File: config.mk
export PLATFORM = ihp-sg13g2
export DESIGN_NAME = pic_control_logic
export DESIGN_NICKNAME = d
export VERILOG_FILES = /design/src/rtl/pic_pkg.sv /design/src/rtl/inta_sequencer.sv /design/src/rtl/pic_control_logic.sv
export SDC_FILE = /design/constraint.sdc
export NUM_CORES = 1
export LEC_CHECK = 0
export ABC_AREA = 1
export BUFFER_PORTS_ARGS = -buffer_cell sg13g2_buf_2
export CELL_PAD_IN_SITES_DETAIL_PLACEMENT = 1
export CELL_PAD_IN_SITES_GLOBAL_PLACEMENT = 2
export CORE_AREA = 20 20 132 135
export CTS_CLUSTER_SIZE = 8
export DETAILED_ROUTE_END_ITERATION = 10
export DIE_AREA = 0 0 152 155
export HOLD_SLACK_MARGIN = 0.12
export PLACE_DENSITY = 0.77
export SYNTH_ARGS = -nofsm -noshare
export SYNTH_HDL_FRONTEND = slang
export SYNTH_HIERARCHICAL = 1
export SYNTH_SLANG_ARGS = --single-unit
File: constraint.sdc
create_clock -name i_clk -period 0.9 [get_ports i_clk]
set_input_delay 0.135 -clock i_clk [delete_from_list [all_inputs] [get_ports i_clk]]
set_output_delay 0.135 -clock i_clk [all_outputs]
set_load 0.005 [all_outputs]
File: src/rtl/pic_pkg.sv
// Shared types and command encodings for the 8259A-style control logic.
// Init FSM states, ICW1 flag position, OCW select values and OCW2 command codes.
package pic_pkg;

  typedef enum logic [2:0] {
    ST_WAIT_ICW1,
    ST_WAIT_ICW2,
    ST_WAIT_ICW3,
    ST_WAIT_ICW4,
    ST_READY
  } init_state_t;

  localparam int          ICW1_FLAG_BIT = 4;
  localparam logic [1:0]  OCW_SEL_OCW2  = 2'b00;
  localparam logic [1:0]  OCW_SEL_OCW3  = 2'b01;

  // OCW2 command field (din[7:5]) and rotate field (din[7:6]).
  typedef enum logic [2:0] {
    OCW2_NS_EOI   = 3'b001,
    OCW2_SPEC_EOI = 3'b011
  } ocw2_eoi_t;

  typedef enum logic [1:0] {
    OCW2_ROT_NS   = 2'b10,
    OCW2_ROT_SPEC = 2'b11
  } ocw2_rot_t;

endpackage

File: src/rtl/inta_sequencer.sv
// INTA falling-edge detector: issues first/second ack strobes and latches the vector.
// Latency: acks one cycle after inta_n sampled low; vector valid one cycle after second_ack.
module inta_sequencer #(
  parameter int VEC_W = 8
) (
  input  logic             i_clk,
  input  logic             i_reset,
  input  logic             i_abort,
  input  logic             i_enable,
  input  logic             i_inta_n,
  input  logic [VEC_W-4:0] i_vec_base,
  input  logic [2:0]       i_int_vec,
  output logic             o_first_ack,
  output logic             o_second_ack,
  output logic [VEC_W-1:0] o_vec_out,
  output logic             o_vec_oe
);

  logic             r_inta_q;
  logic [1:0]       r_ack_cnt;
  logic             r_vec_pending;
  logic             r_first_ack;
  logic             r_second_ack;
  logic [VEC_W-1:0] r_vec_out;
  logic             r_vec_oe;
  logic             w_fall;

  assign w_fall = r_inta_q & ~i_inta_n;

  always_ff @(posedge i_clk) begin
    if (i_reset) begin
      r_inta_q      <= 1'b1;
      r_ack_cnt     <= 2'd0;
      r_vec_pending <= 1'b0;
      r_first_ack   <= 1'b0;
      r_second_ack  <= 1'b0;
      r_vec_out     <= '0;
      r_vec_oe      <= 1'b0;
    end else begin
      r_inta_q      <= i_inta_n;
      r_first_ack   <= 1'b0;
      r_second_ack  <= 1'b0;
      r_vec_pending <= 1'b0;
      // Abort beats a coincident edge: no strobe, counter restarts from the first ack.
      if (i_abort) begin
        r_ack_cnt <= 2'd0;
        r_vec_oe  <= 1'b0;
      end else begin
        if (w_fall && i_enable) begin
          case (r_ack_cnt)
            2'd0: begin
              r_first_ack <= 1'b1;
              r_ack_cnt   <= 2'd1;
            end
            2'd1: begin
              r_second_ack  <= 1'b1;
              r_ack_cnt     <= 2'd0;
              r_vec_pending <= 1'b1;
            end
            default: r_ack_cnt <= 2'd0;
          endcase
        end
        if (r_vec_pending) begin
          r_vec_out <= {i_vec_base, i_int_vec};
          r_vec_oe  <= 1'b1;
        end else if (i_inta_n) begin
          r_vec_oe <= 1'b0;
        end
      end
    end
  end

  assign o_first_ack  = r_first_ack;
  assign o_second_ack = r_second_ack;
  assign o_vec_out    = r_vec_out;
  assign o_vec_oe     = r_vec_oe;

endmodule

File: src/rtl/pic_control_logic.sv
// ICW/OCW command sequencer and INTA acknowledge controller for the priority resolver.
// Writes take effect at the sampling edge; INT to the CPU is gated until READY.
module pic_control_logic
  import pic_pkg::*;
#(
  parameter int VEC_W = 8
) (
  input  logic             i_clk,
  input  logic             i_reset,
  input  logic             i_wr,
  input  logic             i_a0,
  input  logic [VEC_W-1:0] i_din,
  input  logic             i_inta_n,
  input  logic             i_int_req,
  input  logic [2:0]       i_int_vec,
  output logic             o_int_out,
  output logic             o_ltim,
  output logic [VEC_W-1:0] o_im,
  output logic [VEC_W-1:0] o_operation,
  output logic             o_op_strobe,
  output logic             o_aeoi,
  output logic             o_sngl,
  output logic             o_read_isr,
  output logic             o_first_ack,
  output logic             o_second_ack,
  output logic [VEC_W-1:0] o_vec_out,
  output logic             o_vec_oe,
  output logic             o_init_done
);

  init_state_t      r_state;
  init_state_t      w_state_nxt;
  logic             w_init_done;
  logic             w_icw1;
  logic             w_data_wr;
  logic             w_cmd_wr;
  logic [1:0]       w_ocw_sel;

  logic             r_ltim;
  logic             r_sngl;
  logic             r_ic4;
  logic             r_aeoi;
  logic             r_read_isr;
  logic             r_op_strobe;
  logic [VEC_W-1:0] r_im;
  logic [VEC_W-1:0] r_operation;
  logic [VEC_W-1:0] r_icw3;
  logic [VEC_W-4:0] r_vec_base;
  logic             w_unused_icw3;

  assign w_icw1    = i_wr & ~i_a0 & i_din[ICW1_FLAG_BIT];
  assign w_data_wr = i_wr & i_a0;
  assign w_cmd_wr  = i_wr & ~i_a0 & ~i_din[ICW1_FLAG_BIT];
  assign w_ocw_sel = i_din[4:3];

  // Slave-ID byte is captured for completeness; cascade addressing is handled elsewhere.
  assign w_unused_icw3 = ^r_icw3;

  always_ff @(posedge i_clk) begin
    if (i_reset) r_state <= ST_WAIT_ICW1;
    else         r_state <= w_state_nxt;
  end

  always_comb begin
    w_state_nxt = r_state;
    if (w_icw1) begin
      w_state_nxt = ST_WAIT_ICW2;
    end else if (w_data_wr) begin
      case (r_state)
        ST_WAIT_ICW2: w_state_nxt = !r_sngl ? ST_WAIT_ICW3 : (r_ic4 ? ST_WAIT_ICW4 : ST_READY);
        ST_WAIT_ICW3: w_state_nxt = r_ic4 ? ST_WAIT_ICW4 : ST_READY;
        ST_WAIT_ICW4: w_state_nxt = ST_READY;
        default:      w_state_nxt = r_state;
      endcase
    end
  end

  always_comb begin
    w_init_done = (r_state == ST_READY);
  end

  always_ff @(posedge i_clk) begin
    if (i_reset) begin
      r_ltim      <= 1'b0;
      r_sngl      <= 1'b1;
      r_ic4       <= 1'b0;
      r_aeoi      <= 1'b0;
      r_read_isr  <= 1'b0;
      r_op_strobe <= 1'b0;
      r_im        <= '1;
      r_operation <= '0;
      r_icw3      <= '0;
      r_vec_base  <= '0;
    end else begin
      r_op_strobe <= 1'b0;
      if (w_icw1) begin
        r_ltim      <= i_din[3];
        r_sngl      <= i_din[1];
        r_ic4       <= i_din[0];
        r_im        <= '0;
        r_operation <= '0;
        r_aeoi      <= 1'b0;
        r_read_isr  <= 1'b0;
      end else begin
        case (r_state)
          ST_WAIT_ICW2: if (w_data_wr) r_vec_base <= i_din[VEC_W-1:3];
          ST_WAIT_ICW3: if (w_data_wr) r_icw3 <= i_din;
          ST_WAIT_ICW4: if (w_data_wr) r_aeoi <= i_din[1];
          ST_READY: begin
            if (w_data_wr) begin
              r_im <= i_din;
            end else if (w_cmd_wr && w_ocw_sel == OCW_SEL_OCW2) begin
              r_operation <= i_din;
              r_op_strobe <= 1'b1;
            end else if (w_cmd_wr && w_ocw_sel == OCW_SEL_OCW3 && i_din[1]) begin
              r_read_isr <= i_din[0];
            end
          end
          default: ;
        endcase
      end
    end
  end

  inta_sequencer #(
    .VEC_W (VEC_W)
  ) u_inta_sequencer (
    .i_clk        (i_clk),
    .i_reset      (i_reset),
    .i_abort      (w_icw1),
    .i_enable     (w_init_done),
    .i_inta_n     (i_inta_n),
    .i_vec_base   (r_vec_base),
    .i_int_vec    (i_int_vec),
    .o_first_ack  (o_first_ack),
    .o_second_ack (o_second_ack),
    .o_vec_out    (o_vec_out),
    .o_vec_oe     (o_vec_oe)
  );

  assign o_int_out   = i_int_req & w_init_done;
  assign o_init_done = w_init_done;
  assign o_ltim      = r_ltim;
  assign o_sngl      = r_sngl;
  assign o_aeoi      = r_aeoi;
  assign o_read_isr  = r_read_isr;
  assign o_im        = r_im;
  assign o_operation = r_operation;
  assign o_op_strobe = r_op_strobe;

endmodule

==> results of run 1 <==
## path summary, 6_finish.rpt
kind,from,endpoint,cells past startpoint
setup reg to reg,r_state[0]$_SDFFE_PP0P_,o_operation[4]$_SDFFE_PP0P_,7
setup / recovery,r_state[0]$_SDFFE_PP0P_,o_int_out,5
hold reg to reg,u_inta_sequencer/r_ack_cnt[0]$_SDFFE_PP0P_,u_inta_sequencer/o_first_ack$_SDFF_PP0_,1
hold / removal,i_reset,r_state[0]$_SDFFE_PP0P_,2
## where the power goes
part / total, mW / internal [mW] / switching [mW]
sequential: 2.59 / 2.58 / 0.0149
clock: 0.818 / 0.384 / 0.434
combinational: 0.244 / 0.110 / 0.134
total: 3.65 / 3.07 / 0.582
## cells in the mapped netlist
library cell	count
nor2_2	9
nand2_2	3
buf_2	1
inv_2	1
nand2_1	37
inv_1	20
nor2b_1	4
nor3_1	10
dfrbpq_1	43
nand2b_1	10
inv_4	2
nor2b_2	6
nand3_1	25
tiehi	2
buf_1	2
and3_1	2
nor2_1	36
o21ai_1	7
buf_4	1
a21oi_1	8
## metal layers
| metal | vias to the layer above | share of wire |
|---|---|---|
| Metal5 | - | 0 |
| Metal2 | 738 | 0.53 |
| Metal4 | 0 | 0.0017 |
| Metal1 | 1000 | - |
| Metal3 | 2 | 0.46 |
## timing repair
action,4_1_cts,5_1_grt
endpoints found under the hold margin,8,1
pin swaps,3,7
setup buffers,3,6
gates resized for setup,8,15
hold buffers,8,1
setup endpoints to repair,4,30
## cell type report
cell class / instances / area (sq um) / share of cell area
Clock buffer: 9 / 131 / 0.0259
Timing Repair Buffer: 90 / 925 / 0.183
Multi-Input combinational cell: 157 / 1400 / 0.277
Inverter: 23 / 143 / 0.0284
Tie cell: 43 / 312 / 0.0619
Sequential cell: 43 / 2110 / 0.418
Clock inverter: 5 / 27.2 / 0.00540
## registers in the layout (all words and copies together), names as in the netlist
signal,count
u_inta_sequencer/o_vec_out,8
u_inta_sequencer/o_first_ack,1
o_ltim,1
o_im,8
o_op_strobe,1
u_inta_sequencer/r_ack_cnt,1
r_state,3
o_sngl,1
o_aeoi,1
u_inta_sequencer/o_second_ack,1
u_inta_sequencer/r_inta_q,1
u_inta_sequencer/o_vec_oe,1
o_read_isr,1
r_ic4,1
r_vec_base,5
o_operation,8
## metrics by stage
stage / setup WS (ns) / power, mW / setup TNS [ns] / area (sq um) / hold slack [ns]
finish: -0.0555 / 3.65 / -0.429 / 5040 / 0.118
global route: -0.130 / 3.80 / -2.06 / 5040 / 0.122
CTS: -0.0452 / 3.68 / -0.360 / 4940 / 0.122
detailed placement: -0.0492 / 2.83 / -0.586 / 4580 / 0.259
global placement: -0.0338 / 2.83 / -0.230 / 4580 / 0.257
floorplan: 0.0258 / 2.73 / 0 / 3940 / 0.191
## kinds of logic after synthesis
family,count (synthesis),synth area share
AND/OR/NAND/NOR,142,0.332
buffers and inverters,27,0.0484
AO/OA/AOI/OAI,15,0.0374
other,2,0.00399
flip-flops,43,0.579
==> flow_metrics.env, run 1 <==
export IMPL_dp_hpwl_mm=5.95
export IMPL_path_buf_inv=2
export IMPL_violations="negative setup slack"
export IMPL_rows=29
export IMPL_drcViolationCount=0
export IMPL_fmax_ghz=1.05
export IMPL_period_share=1.06
export IMPL_finalHoldViolCount=0
export IMPL_synth_area_per_cell_sq_um=15.9
export IMPL_netlist_area_sq_um=3640
export IMPL_die_area_sq_um=23600
export IMPL_synth_cells=229
export IMPL_fill_cells=908
export IMPL_place_congestion=0.517
export IMPL_stdcell_count=370
export IMPL_cts_root_buf="buf_4"
export IMPL_dr_pass1_iters=4
export IMPL_final_common_cell="buf_2"
export IMPL_wire_per_inst_microns=20.4
export IMPL_track_usage=0.0447
export IMPL_power_density_nw_per_um2=724
export IMPL_placed_cells=342
export IMPL_layout_nets=384
export IMPL_gr_usage_metal2=0.109
export IMPL_portBuffers=50
export IMPL_totalWireLength_mm=7.55
export IMPL_synth_area_top_cells="dfrbpq_1 (58%), nand2_1 (7.4%), nor2_1 (7.2%), nand3_1 (6.2%), inv_1 (3.0%)"
export IMPL_ff2ff_setup_slack_ns=-0.04
export IMPL_drv_fanout=0
export IMPL_setup_viol=13
export IMPL_crit_family="simple AND/OR/NAND/NOR gates"
export IMPL_slowest_stage="dfrbpq_1"
export IMPL_die_h_microns=155
export IMPL_cp_cell_sequence="nor2_2 > nand2_2 > buf_8 > nor2b_1 > buf_2"
export IMPL_grt_pass1_wl_mm=11.8
export IMPL_route_metal4_wl_microns=13
export IMPL_final_util=0.411
export IMPL_worstMarginPinSlew_ns=0.205
export IMPL_start_kind="flop"
export IMPL_tritoncts="built"
export IMPL_ant_nets=0
export IMPL_layout_common_cells="buf_2 (56), tiehi (43), dfrbpq_1 (42)"
export IMPL_drive_gt1_frac=0.286
export IMPL_yosysTopAreaCellShare=0.579
export IMPL_cellLeakagePower_nw=438
export IMPL_cp_max_fo=2
export IMPL_antenna_found_initial=0
export IMPL_drt_iter0_drc=46
export IMPL_max_cap_viol_count=0
export IMPL_grt_max_degree=9
export IMPL_path_clk_slew_ns=0.04
export IMPL_endpoint_kind="primary output"
export IMPL_vdd_drop_max_v=0.0107
export IMPL_cts_buffers=9
export IMPL_max_slew_margin=0.918
export IMPL_taps=0
export IMPL_hold_path_class="primary input to flop"
export IMPL_ys_ff_latch=43
export IMPL_htree_levels=3
export IMPL_top_usage_layer="Metal2"
export IMPL_cts_sinks=43
export IMPL_seq_area_frac_synth=0.579
export IMPL_worstPathArrival_ns=0.82
export IMPL_synth_cell_type_count=20
export IMPL_io_pins=51
export IMPL_setup_ws_ns=-0.0555
export IMPL_critPathRequiredTime_ns=0.76
export IMPL_grt_use_metal3=0.0740
export IMPL_start_util=0.297
export IMPL_metal4_usage=0
export IMPL_insertedDiodeCount=0
export IMPL_vias=1740
export IMPL_status="finished, violations left"
export IMPL_cts_buffer_depth=2
export IMPL_syn_to_final_growth_pct=38.6
export IMPL_skew_ns=0.00631
export IMPL_crit_type="flop to primary output"
export IMPL_fp_dieW_microns=152
export IMPL_grt_pass1_vias=1895
export IMPL_routedLengthmetal2_mm=4.04
export IMPL_grt_setup_unrepaired="true"
export IMPL_avgViaCountPerCell=4.70
export IMPL_grt_remaining_overflow=0
export IMPL_yosys_area_top_type="dfrbpq_1"
export IMPL_synth_warnings=4
export IMPL_slowest_delay_ns=0.19
export IMPL_core_sq_um=12300
export IMPL_fin_crit_ns=0.956
export IMPL_drv_slew=0
export IMPL_wl_metal3_mm=3.50
export IMPL_clk_latency_ns=0.23
No activity file was read; power rests on OpenSTA's default activity.
==> run 2: changes to the inputs <==
--- a/config.mk
+++ b/config.mk
@@ -14,7 +14,7 @@
 export DETAILED_ROUTE_END_ITERATION = 10
 export DIE_AREA = 0 0 152 155
 export HOLD_SLACK_MARGIN = 0.12
-export PLACE_DENSITY = 0.77
+export PLACE_DENSITY = 0.74
 export SYNTH_ARGS = -nofsm -noshare
 export SYNTH_HDL_FRONTEND = slang
 export SYNTH_HIERARCHICAL = 1
==> constraint.sdc (replaced) <==
create_clock -name i_clk -period 1.2 [get_ports i_clk]
set_input_delay 0.18 -clock i_clk [delete_from_list [all_inputs] [get_ports i_clk]]
set_output_delay 0.18 -clock i_clk [all_outputs]
set_load 0.005 [all_outputs]
==> run 2 against run 1 <==
The run now ends clean. Largest cell class unchanged. Sequential share of layout area up 3.8 points. Global-route usage up 0.23 points. Highest routed layer unchanged. Worst hold slack better by 0.013 ns. Clock-buffer cell count unchanged.
==> flow_metrics.env, run 2 (synthesized netlist as in run 1, its figures left out) <==
export IMPL_cts_root_buf="buf_4"
export IMPL_placed_cells=326
export IMPL_grt_pass1_vias=1835
export IMPL_die_area_sq_um=23600
export IMPL_cts_sinks=43
export IMPL_wire_per_inst_microns=22.7
export IMPL_avgViaCountPerCell=4.92
export IMPL_start_kind="flop"
export IMPL_status="finished, final reports clean"
export IMPL_htree_levels=3
export IMPL_die_h_microns=155
export IMPL_dr_pass1_iters=4
export IMPL_rows=29
export IMPL_layout_common_cells="buf_2 (53), dfrbpq_1 (43), tiehi (43)"
export IMPL_portBuffers=50
export IMPL_final_util=0.377
export IMPL_vias=1681
export IMPL_worstMarginPinSlew_ns=0.187
export IMPL_grt_remaining_overflow=0
export IMPL_routedLengthmetal2_mm=4.14
export IMPL_layout_nets=356
export IMPL_r2r_end="o_im[5]$_SDFFE_PP1P_"
export IMPL_insertedDiodeCount=0
export IMPL_power_mw=2.73
export IMPL_finalHoldViolCount=0
export IMPL_ff_latch_area_sq_um=2110
export IMPL_timing_rr_start="r_state[1]$_SDFFE_PP0P_"
export IMPL_cp_max_fo=6
export IMPL_grt_setup_unrepaired="false"
export IMPL_wl_metal3_mm=3.61
export IMPL_holdPathEnd="u_inta_sequencer/o_vec_out[1]$_SDFFE_PP0P_"
export IMPL_max_cap_viol_count=0
export IMPL_reg2regPathDepth=6
export IMPL_max_slew_margin=0.925
export IMPL_vdd_drop_max_v=0.00848
export IMPL_drive_gt1_frac=0.243
export IMPL_drv_fanout=0
export IMPL_drv_slew=0
export IMPL_track_usage=0.0470
export IMPL_topRoutingLayerUsed="Metal4"
export IMPL_setup_viol=0
export IMPL_cts_buffer_depth=2
export IMPL_core_sq_um=12300
export IMPL_grt_pass1_wl_mm=12.0
export IMPL_critPathRequiredTime_ns=1.02
export IMPL_stdcell_count=342
export IMPL_io_pins=51
export IMPL_fill_cells=906
export IMPL_dp_hpwl_mm=6.14
export IMPL_skew_ns=0.00349
export IMPL_fp_dieW_microns=152
export IMPL_path_clk_slew_ns=0.05
export IMPL_ff2ff_setup_slack_ns=0.23
export IMPL_drcViolationCount=0
export IMPL_syn_to_final_growth_pct=27.0
export IMPL_fin_tns_setup_ns=0
export IMPL_fmax_ghz=0.952
export IMPL_tritoncts="built"
export IMPL_route_metal4_wl_microns=19
export IMPL_ant_nets=0
export IMPL_taps=0
export IMPL_cellLeakagePower_nw=464
export IMPL_antenna_found_initial=0
export IMPL_period_share=0.876
export IMPL_postCtsSetupBuffers=0
export IMPL_hold_path_class="primary input to flop"
export IMPL_hp_start="i_int_vec[1]"
export IMPL_drt_iter0_drc=55
export IMPL_multi_input_area_sq_um=1340
export IMPL_grt_max_degree=9
export IMPL_power_density_nw_per_um2=591
export IMPL_worstPathArrival_ns=0.87
export IMPL_hold_depth=3
export IMPL_cts_buffers=9
export IMPL_final_common_cell="buf_2"
export IMPL_totalWireLength_mm=7.77
export IMPL_crit_type="flop to primary output"
export IMPL_place_congestion=0.524
export IMPL_endpoint_kind="primary output"
export IMPL_clk_latency_ns=0.24
export IMPL_fin_crit_ns=1.05
export IMPL_start_util=0.297
==> run 2: per-layer routing <==
| metal | vias to the layer above | track usage |
|---|---|---|
| Metal5 | - | 0 |
| Metal4 | 0 | 0 |
| Metal3 | 8 | 0.0750 |
| Metal2 | 738 | 0.119 |
| Metal1 | 935 | - |
==> run 2: metrics by stage <==
| step | instance area, sq um | hold WS (ns) | setup slack (ns) |
|---|---|---|---|
| after global routing | 4620 | 0.129 | 0.0400 |
| final | 4620 | 0.131 | 0.149 |
| after CTS | 4590 | 0.120 | 0.115 |
| after floorplan | 3940 | 0.236 | 0.326 |
| after global placement | 4430 | 0.259 | 0.192 |
| after detailed placement | 4430 | 0.263 | 0.165 |
==> run 2: how the worst max path moves through the flow <==
stage / start / endpoint / slack [ns] / depth (start not counted)
after floorplan: r_state[1]$_SDFFE_PP0P_ / o_operation[0]$_SDFFE_PP0P_ / 0.33 / 6
after global placement: i_a0 / u_inta_sequencer/o_vec_out[4]$_SDFFE_PP0P_ / 0.19 / 8
after detailed placement: i_a0 / u_inta_sequencer/o_vec_out[4]$_SDFFE_PP0P_ / 0.17 / 8
after CTS: r_state[1]$_SDFFE_PP0P_ / o_int_out / 0.12 / 4
after global routing: r_state[1]$_SDFFE_PP0P_ / o_int_out / 0.04 / 4
final: r_state[1]$_SDFFE_PP0P_ / o_int_out / 0.15 / 4
==> run 2: timing repair <==
item,in CTS,in global routing
endpoints found under the hold margin,0,2
endpoints found under the setup margin,0,0
hold buffers,0,2
resized for setup,0,0
==> run 2: worst max-delay path, cell delays in order, from the launching register on <==
cell      delay, ns
dfrbpq_1       0.24
nor2_2         0.08
nand2_2        0.11
nor2b_1        0.10
buf_2          0.10
==> run 2: layout make-up <==
cell class                      count  share of cell area
Timing Repair Buffer               62               0.122
Tie cell                           43              0.0675
Clock inverter                      5             0.00589
Sequential cell                    43               0.456
Multi-Input combinational cell    157               0.291
Clock buffer                        9              0.0283
Inverter                           23              0.0298
==> run 2: where the power goes <==
group,switching [mW],internal (mW)
Combinational,0.0906,0.0554
Sequential,0.0119,1.93
Clock,0.355,0.288
Total,0.458,2.27
==> run 3: changes to the inputs <==
--- a/config.mk
+++ b/config.mk
@@ -5,14 +5,14 @@
 export SDC_FILE = /design/constraint.sdc
 export NUM_CORES = 1
 export LEC_CHECK = 0
-export ABC_AREA = 1
 export BUFFER_PORTS_ARGS = -buffer_cell sg13g2_buf_2
+export CAP_MARGIN = 20
 export CELL_PAD_IN_SITES_DETAIL_PLACEMENT = 1
 export CELL_PAD_IN_SITES_GLOBAL_PLACEMENT = 2
-export CORE_AREA = 20 20 132 135
+export CORE_AREA = 20 20 130 133
 export CTS_CLUSTER_SIZE = 8
 export DETAILED_ROUTE_END_ITERATION = 10
-export DIE_AREA = 0 0 152 155
+export DIE_AREA = 0 0 150 153
 export HOLD_SLACK_MARGIN = 0.12
 export PLACE_DENSITY = 0.74
 export SYNTH_ARGS = -nofsm -noshare
==> constraint.sdc (replaced) <==
create_clock -name i_clk -period 1.32 [get_ports i_clk]
set_input_delay 0.198 -clock i_clk [delete_from_list [all_inputs] [get_ports i_clk]]
set_output_delay 0.198 -clock i_clk [all_outputs]
set_load 0.005 [all_outputs]
==> run 3 against run 2 <==
Worst hold slack better by 0.0057 ns. Sequential share of layout area up 1.6 points. Die area down 2.6%. Synthesized area down 2.8%. Routed wire length down 2.3%. Clock skew up 0.0016 ns. Synthesized cell count down 12%. Cell area down 3.4%. Via count down 5.3%. Worst setup slack worse by 0.0014 ns. Clock-buffer cell count unchanged. Critical path type is now flop to flop. Non-clock buffer count unchanged. Largest power group unchanged.
==> flow_metrics.env, run 3 <==
export IMPL_status="finished, final reports clean"
export IMPL_path_clk_slew_ns=0.05
export IMPL_r2r_end="o_operation[7]$_SDFFE_PP0P_"
export IMPL_yosys_most_used_dff="dfrbpq_1"
export IMPL_tritoncts="built"
export IMPL_layout_nets=325
export IMPL_final_common_cell="buf_2"
export IMPL_die_area_sq_um=23000
export IMPL_totalWireLength_mm=7.59
export IMPL_dr_pass1_iters=4
export IMPL_cellLeakagePower_nw=461
export IMPL_clkPwrFrac=0.231
export IMPL_hold_path_class="primary input to flop"
export IMPL_worstPathArrival_ns=1.27
export IMPL_pwr_share_comb=0.050
export IMPL_cp_cell_sequence="nand2b_2 > nor4_2 > buf_2 > nand2_1 > a21oi_1"
export IMPL_fin_tns_setup_ns=0
export IMPL_die_h_microns=153
export IMPL_grt_pass1_vias=1776
export IMPL_synth_area_top_cells="dfrbpq_1 (60%), nand2_1 (8.6%), a21oi_1 (7.2%), nand3_1 (3.8%), nand2b_1 (3.6%)"
export IMPL_skew_ns=0.00508
export IMPL_yosys_area_top_type="dfrbpq_1"
export IMPL_finalHoldViolCount=0
export IMPL_p_seq_frac=0.719
export IMPL_synth_warnings=4
export IMPL_place_congestion=0.505
export IMPL_hold_depth=3
export IMPL_cts_buffer_depth=2
export IMPL_antenna_found_initial=0
export IMPL_cts_buffers=9
export IMPL_yosysMostFrequentCell="dfrbpq_1"
export IMPL_htree_levels=3
export IMPL_drcViolationCount=0
export IMPL_avgViaCountPerCell=5.12
export IMPL_fin_crit_ns=1.17
export IMPL_max_slew_margin=0.882
export IMPL_start_kind="flop"
export IMPL_synth_cell_type_count=26
export IMPL_clk_latency_ns=0.23
export IMPL_synth_area_per_cell_sq_um=17.5
export IMPL_postCtsSetupBuffers=0
export IMPL_max_cap_viol_count=0
export IMPL_grt_max_degree=9
export IMPL_start_util=0.295
export IMPL_slowest_stage="nor4_2"
export IMPL_hp_start="i_int_vec[2]"
export IMPL_drt_iter0_drc=60
export IMPL_worstMarginPinSlew_ns=0.295
export IMPL_fin_hold_ws_ns=0.136
export IMPL_drv_slew=0
export IMPL_dp_hpwl_mm=6.03
export IMPL_yosysTopAreaCellShare=0.596
export IMPL_insertedDiodeCount=0
export IMPL_multi_input_area_sq_um=1300
export IMPL_fill_cells=867
export IMPL_seq_area_frac_synth=0.596
export IMPL_drv_fanout=0
export IMPL_track_usage=0.0467
export IMPL_p_int_mw=2.06
export IMPL_synth_cells=202
export IMPL_slowest_delay_ns=0.29
export IMPL_syn_to_final_growth_pct=26.3
export IMPL_switchingPower_uw=391
export IMPL_switching_share=0.159
export IMPL_ys_ff_latch=43
export IMPL_rows=29
export IMPL_cp_max_fo=8
export IMPL_critPathRequiredTime_ns=1.42
export IMPL_cts_root_buf="buf_4"
export IMPL_ant_nets=0
export IMPL_taps=0
export IMPL_drive_gt1_frac=0.228
export IMPL_ff_latch_area_sq_um=2110
export IMPL_holdPathEnd="u_inta_sequencer/o_vec_out[2]$_SDFFE_PP0P_"
export IMPL_power_density_nw_per_um2=550
export IMPL_grt_pass1_wl_mm=11.6
export IMPL_fmax_ghz=0.853
export IMPL_grt_setup_unrepaired="false"
export IMPL_vias=1592
export IMPL_cts_sinks=43
export IMPL_crit_type="flop to flop"
export IMPL_timing_rr_start="r_state[0]$_SDFFE_PP0P_"
export IMPL_reg2regPathDepth=5
export IMPL_ff2ff_setup_slack_ns=0.15
export IMPL_fp_dieW_microns=150
export IMPL_endpoint_kind="flop"
export IMPL_grt_remaining_overflow=0
export IMPL_period_share=0.888
export IMPL_netlist_area_sq_um=3540
export IMPL_vdd_drop_max_v=0.00552
export IMPL_portBuffers=50
export IMPL_layout_common_cells="buf_2 (51), dfrbpq_1 (43), tiehi (43)"
export IMPL_core_sq_um=12000
export IMPL_synth_commonest_cells="dfrbpq_1 (43), nand2_1 (42), a21oi_1 (28), nand3_1 (15), nand2b_1 (14)"
export IMPL_wire_per_inst_microns=24.4
export IMPL_io_pins=51
export IMPL_setup_viol=0
-- run 3: cell count changes in the layout (fill, tap and decap cells not counted), moves of 4 or more --
cell,previous run,this run
a21oi_1,8,28
and2_1,0,6
nor2b_2,6,1
nor2b_1,4,0
nor3_1,10,4
nor2_1,36,4
nand2_1,37,42
nand2b_1,10,14
inv_1,25,12
nor2_2,9,1
nand3_1,25,15
-- run 3: kinds of logic after synthesis --
kind of cell	count (synthesis)	share of synthesized area
compound gates	34	0.0872
buf+inv	15	0.0339
simple gates	106	0.270
flops	43	0.596
mux	1	0.00513
other cells	2	0.00410
xor+xnor	1	0.00410
-- run 3: area by class of cell --
type,count,share of cell area
clock inverter,5,0.00610
multi-input combinational,142,0.291
tie,43,0.0699
inverter,7,0.00853
clock buffer,9,0.0293
sequential,43,0.472
timing repair buffer,62,0.124
-- run 3: layer usage --
metal	GRT usage	up-vias	routed length [microns]
Metal5	0	-	0
Metal4	0	0	66
Metal3	0.0787	13	3600
Metal2	0.111	699	3930
Metal1	-	880	-
-- run 3: timing repair --
action	CTS	global route
resized for setup	0	1
endpoints found under the hold margin	0	1
hold buffers	0	1
endpoints found under the setup margin	0	1
-- run 3: worst max-delay path by stage --
stage                                        from                     endpoint  slack (ns)  cells past startpoint
after detailed placement  r_state[0]$_SDFFE_PP0P_  o_operation[7]$_SDFFE_PP0P_        0.16                      5
after CTS                 r_state[0]$_SDFFE_PP0P_                    o_int_out        0.05                      4
final                     r_state[0]$_SDFFE_PP0P_  o_operation[7]$_SDFFE_PP0P_        0.15                      5
after floorplan           r_state[0]$_SDFFE_PP0P_  o_operation[2]$_SDFFE_PP0P_        0.40                      5
after global routing      r_state[0]$_SDFFE_PP0P_  o_operation[7]$_SDFFE_PP0P_        0.04                      5
after global placement    r_state[0]$_SDFFE_PP0P_  o_operation[7]$_SDFFE_PP0P_        0.21                      5
-- run 3: power groups by stage --
stage	Combinational (mW)	Clock [mW]	Sequential, mW
after floorplan	0.0629	0	1.78
after global routing	0.142	0.651	1.76
final	0.124	0.567	1.76
after detailed placement	0.123	0	1.79
after global placement	0.121	0	1.79
after CTS	0.123	0.595	1.76
-- run 3: stage by stage --
step / setup WS [ns] / std cells / util / cell area (sq um) / total power, mW
after global placement: 0.208 / 296 / 0.357 / 4290 / 1.91
after global routing: 0.0411 / 311 / 0.372 / 4470 / 2.56
after floorplan: 0.405 / 243 / - / 3830 / 1.85
final: 0.148 / 311 / 0.372 / 4470 / 2.46
after CTS: 0.0481 / 310 / 0.371 / 4450 / 2.48
after detailed placement: 0.161 / 296 / 0.357 / 4290 / 1.91
-- run 3: worst max-delay path: cells and delay by family, from the launching register on --
kind	cells	cell delay [ns]
simple gates	3	0.55
compound gates	1	0.08
buf+inv	1	0.19
flops	1	0.23
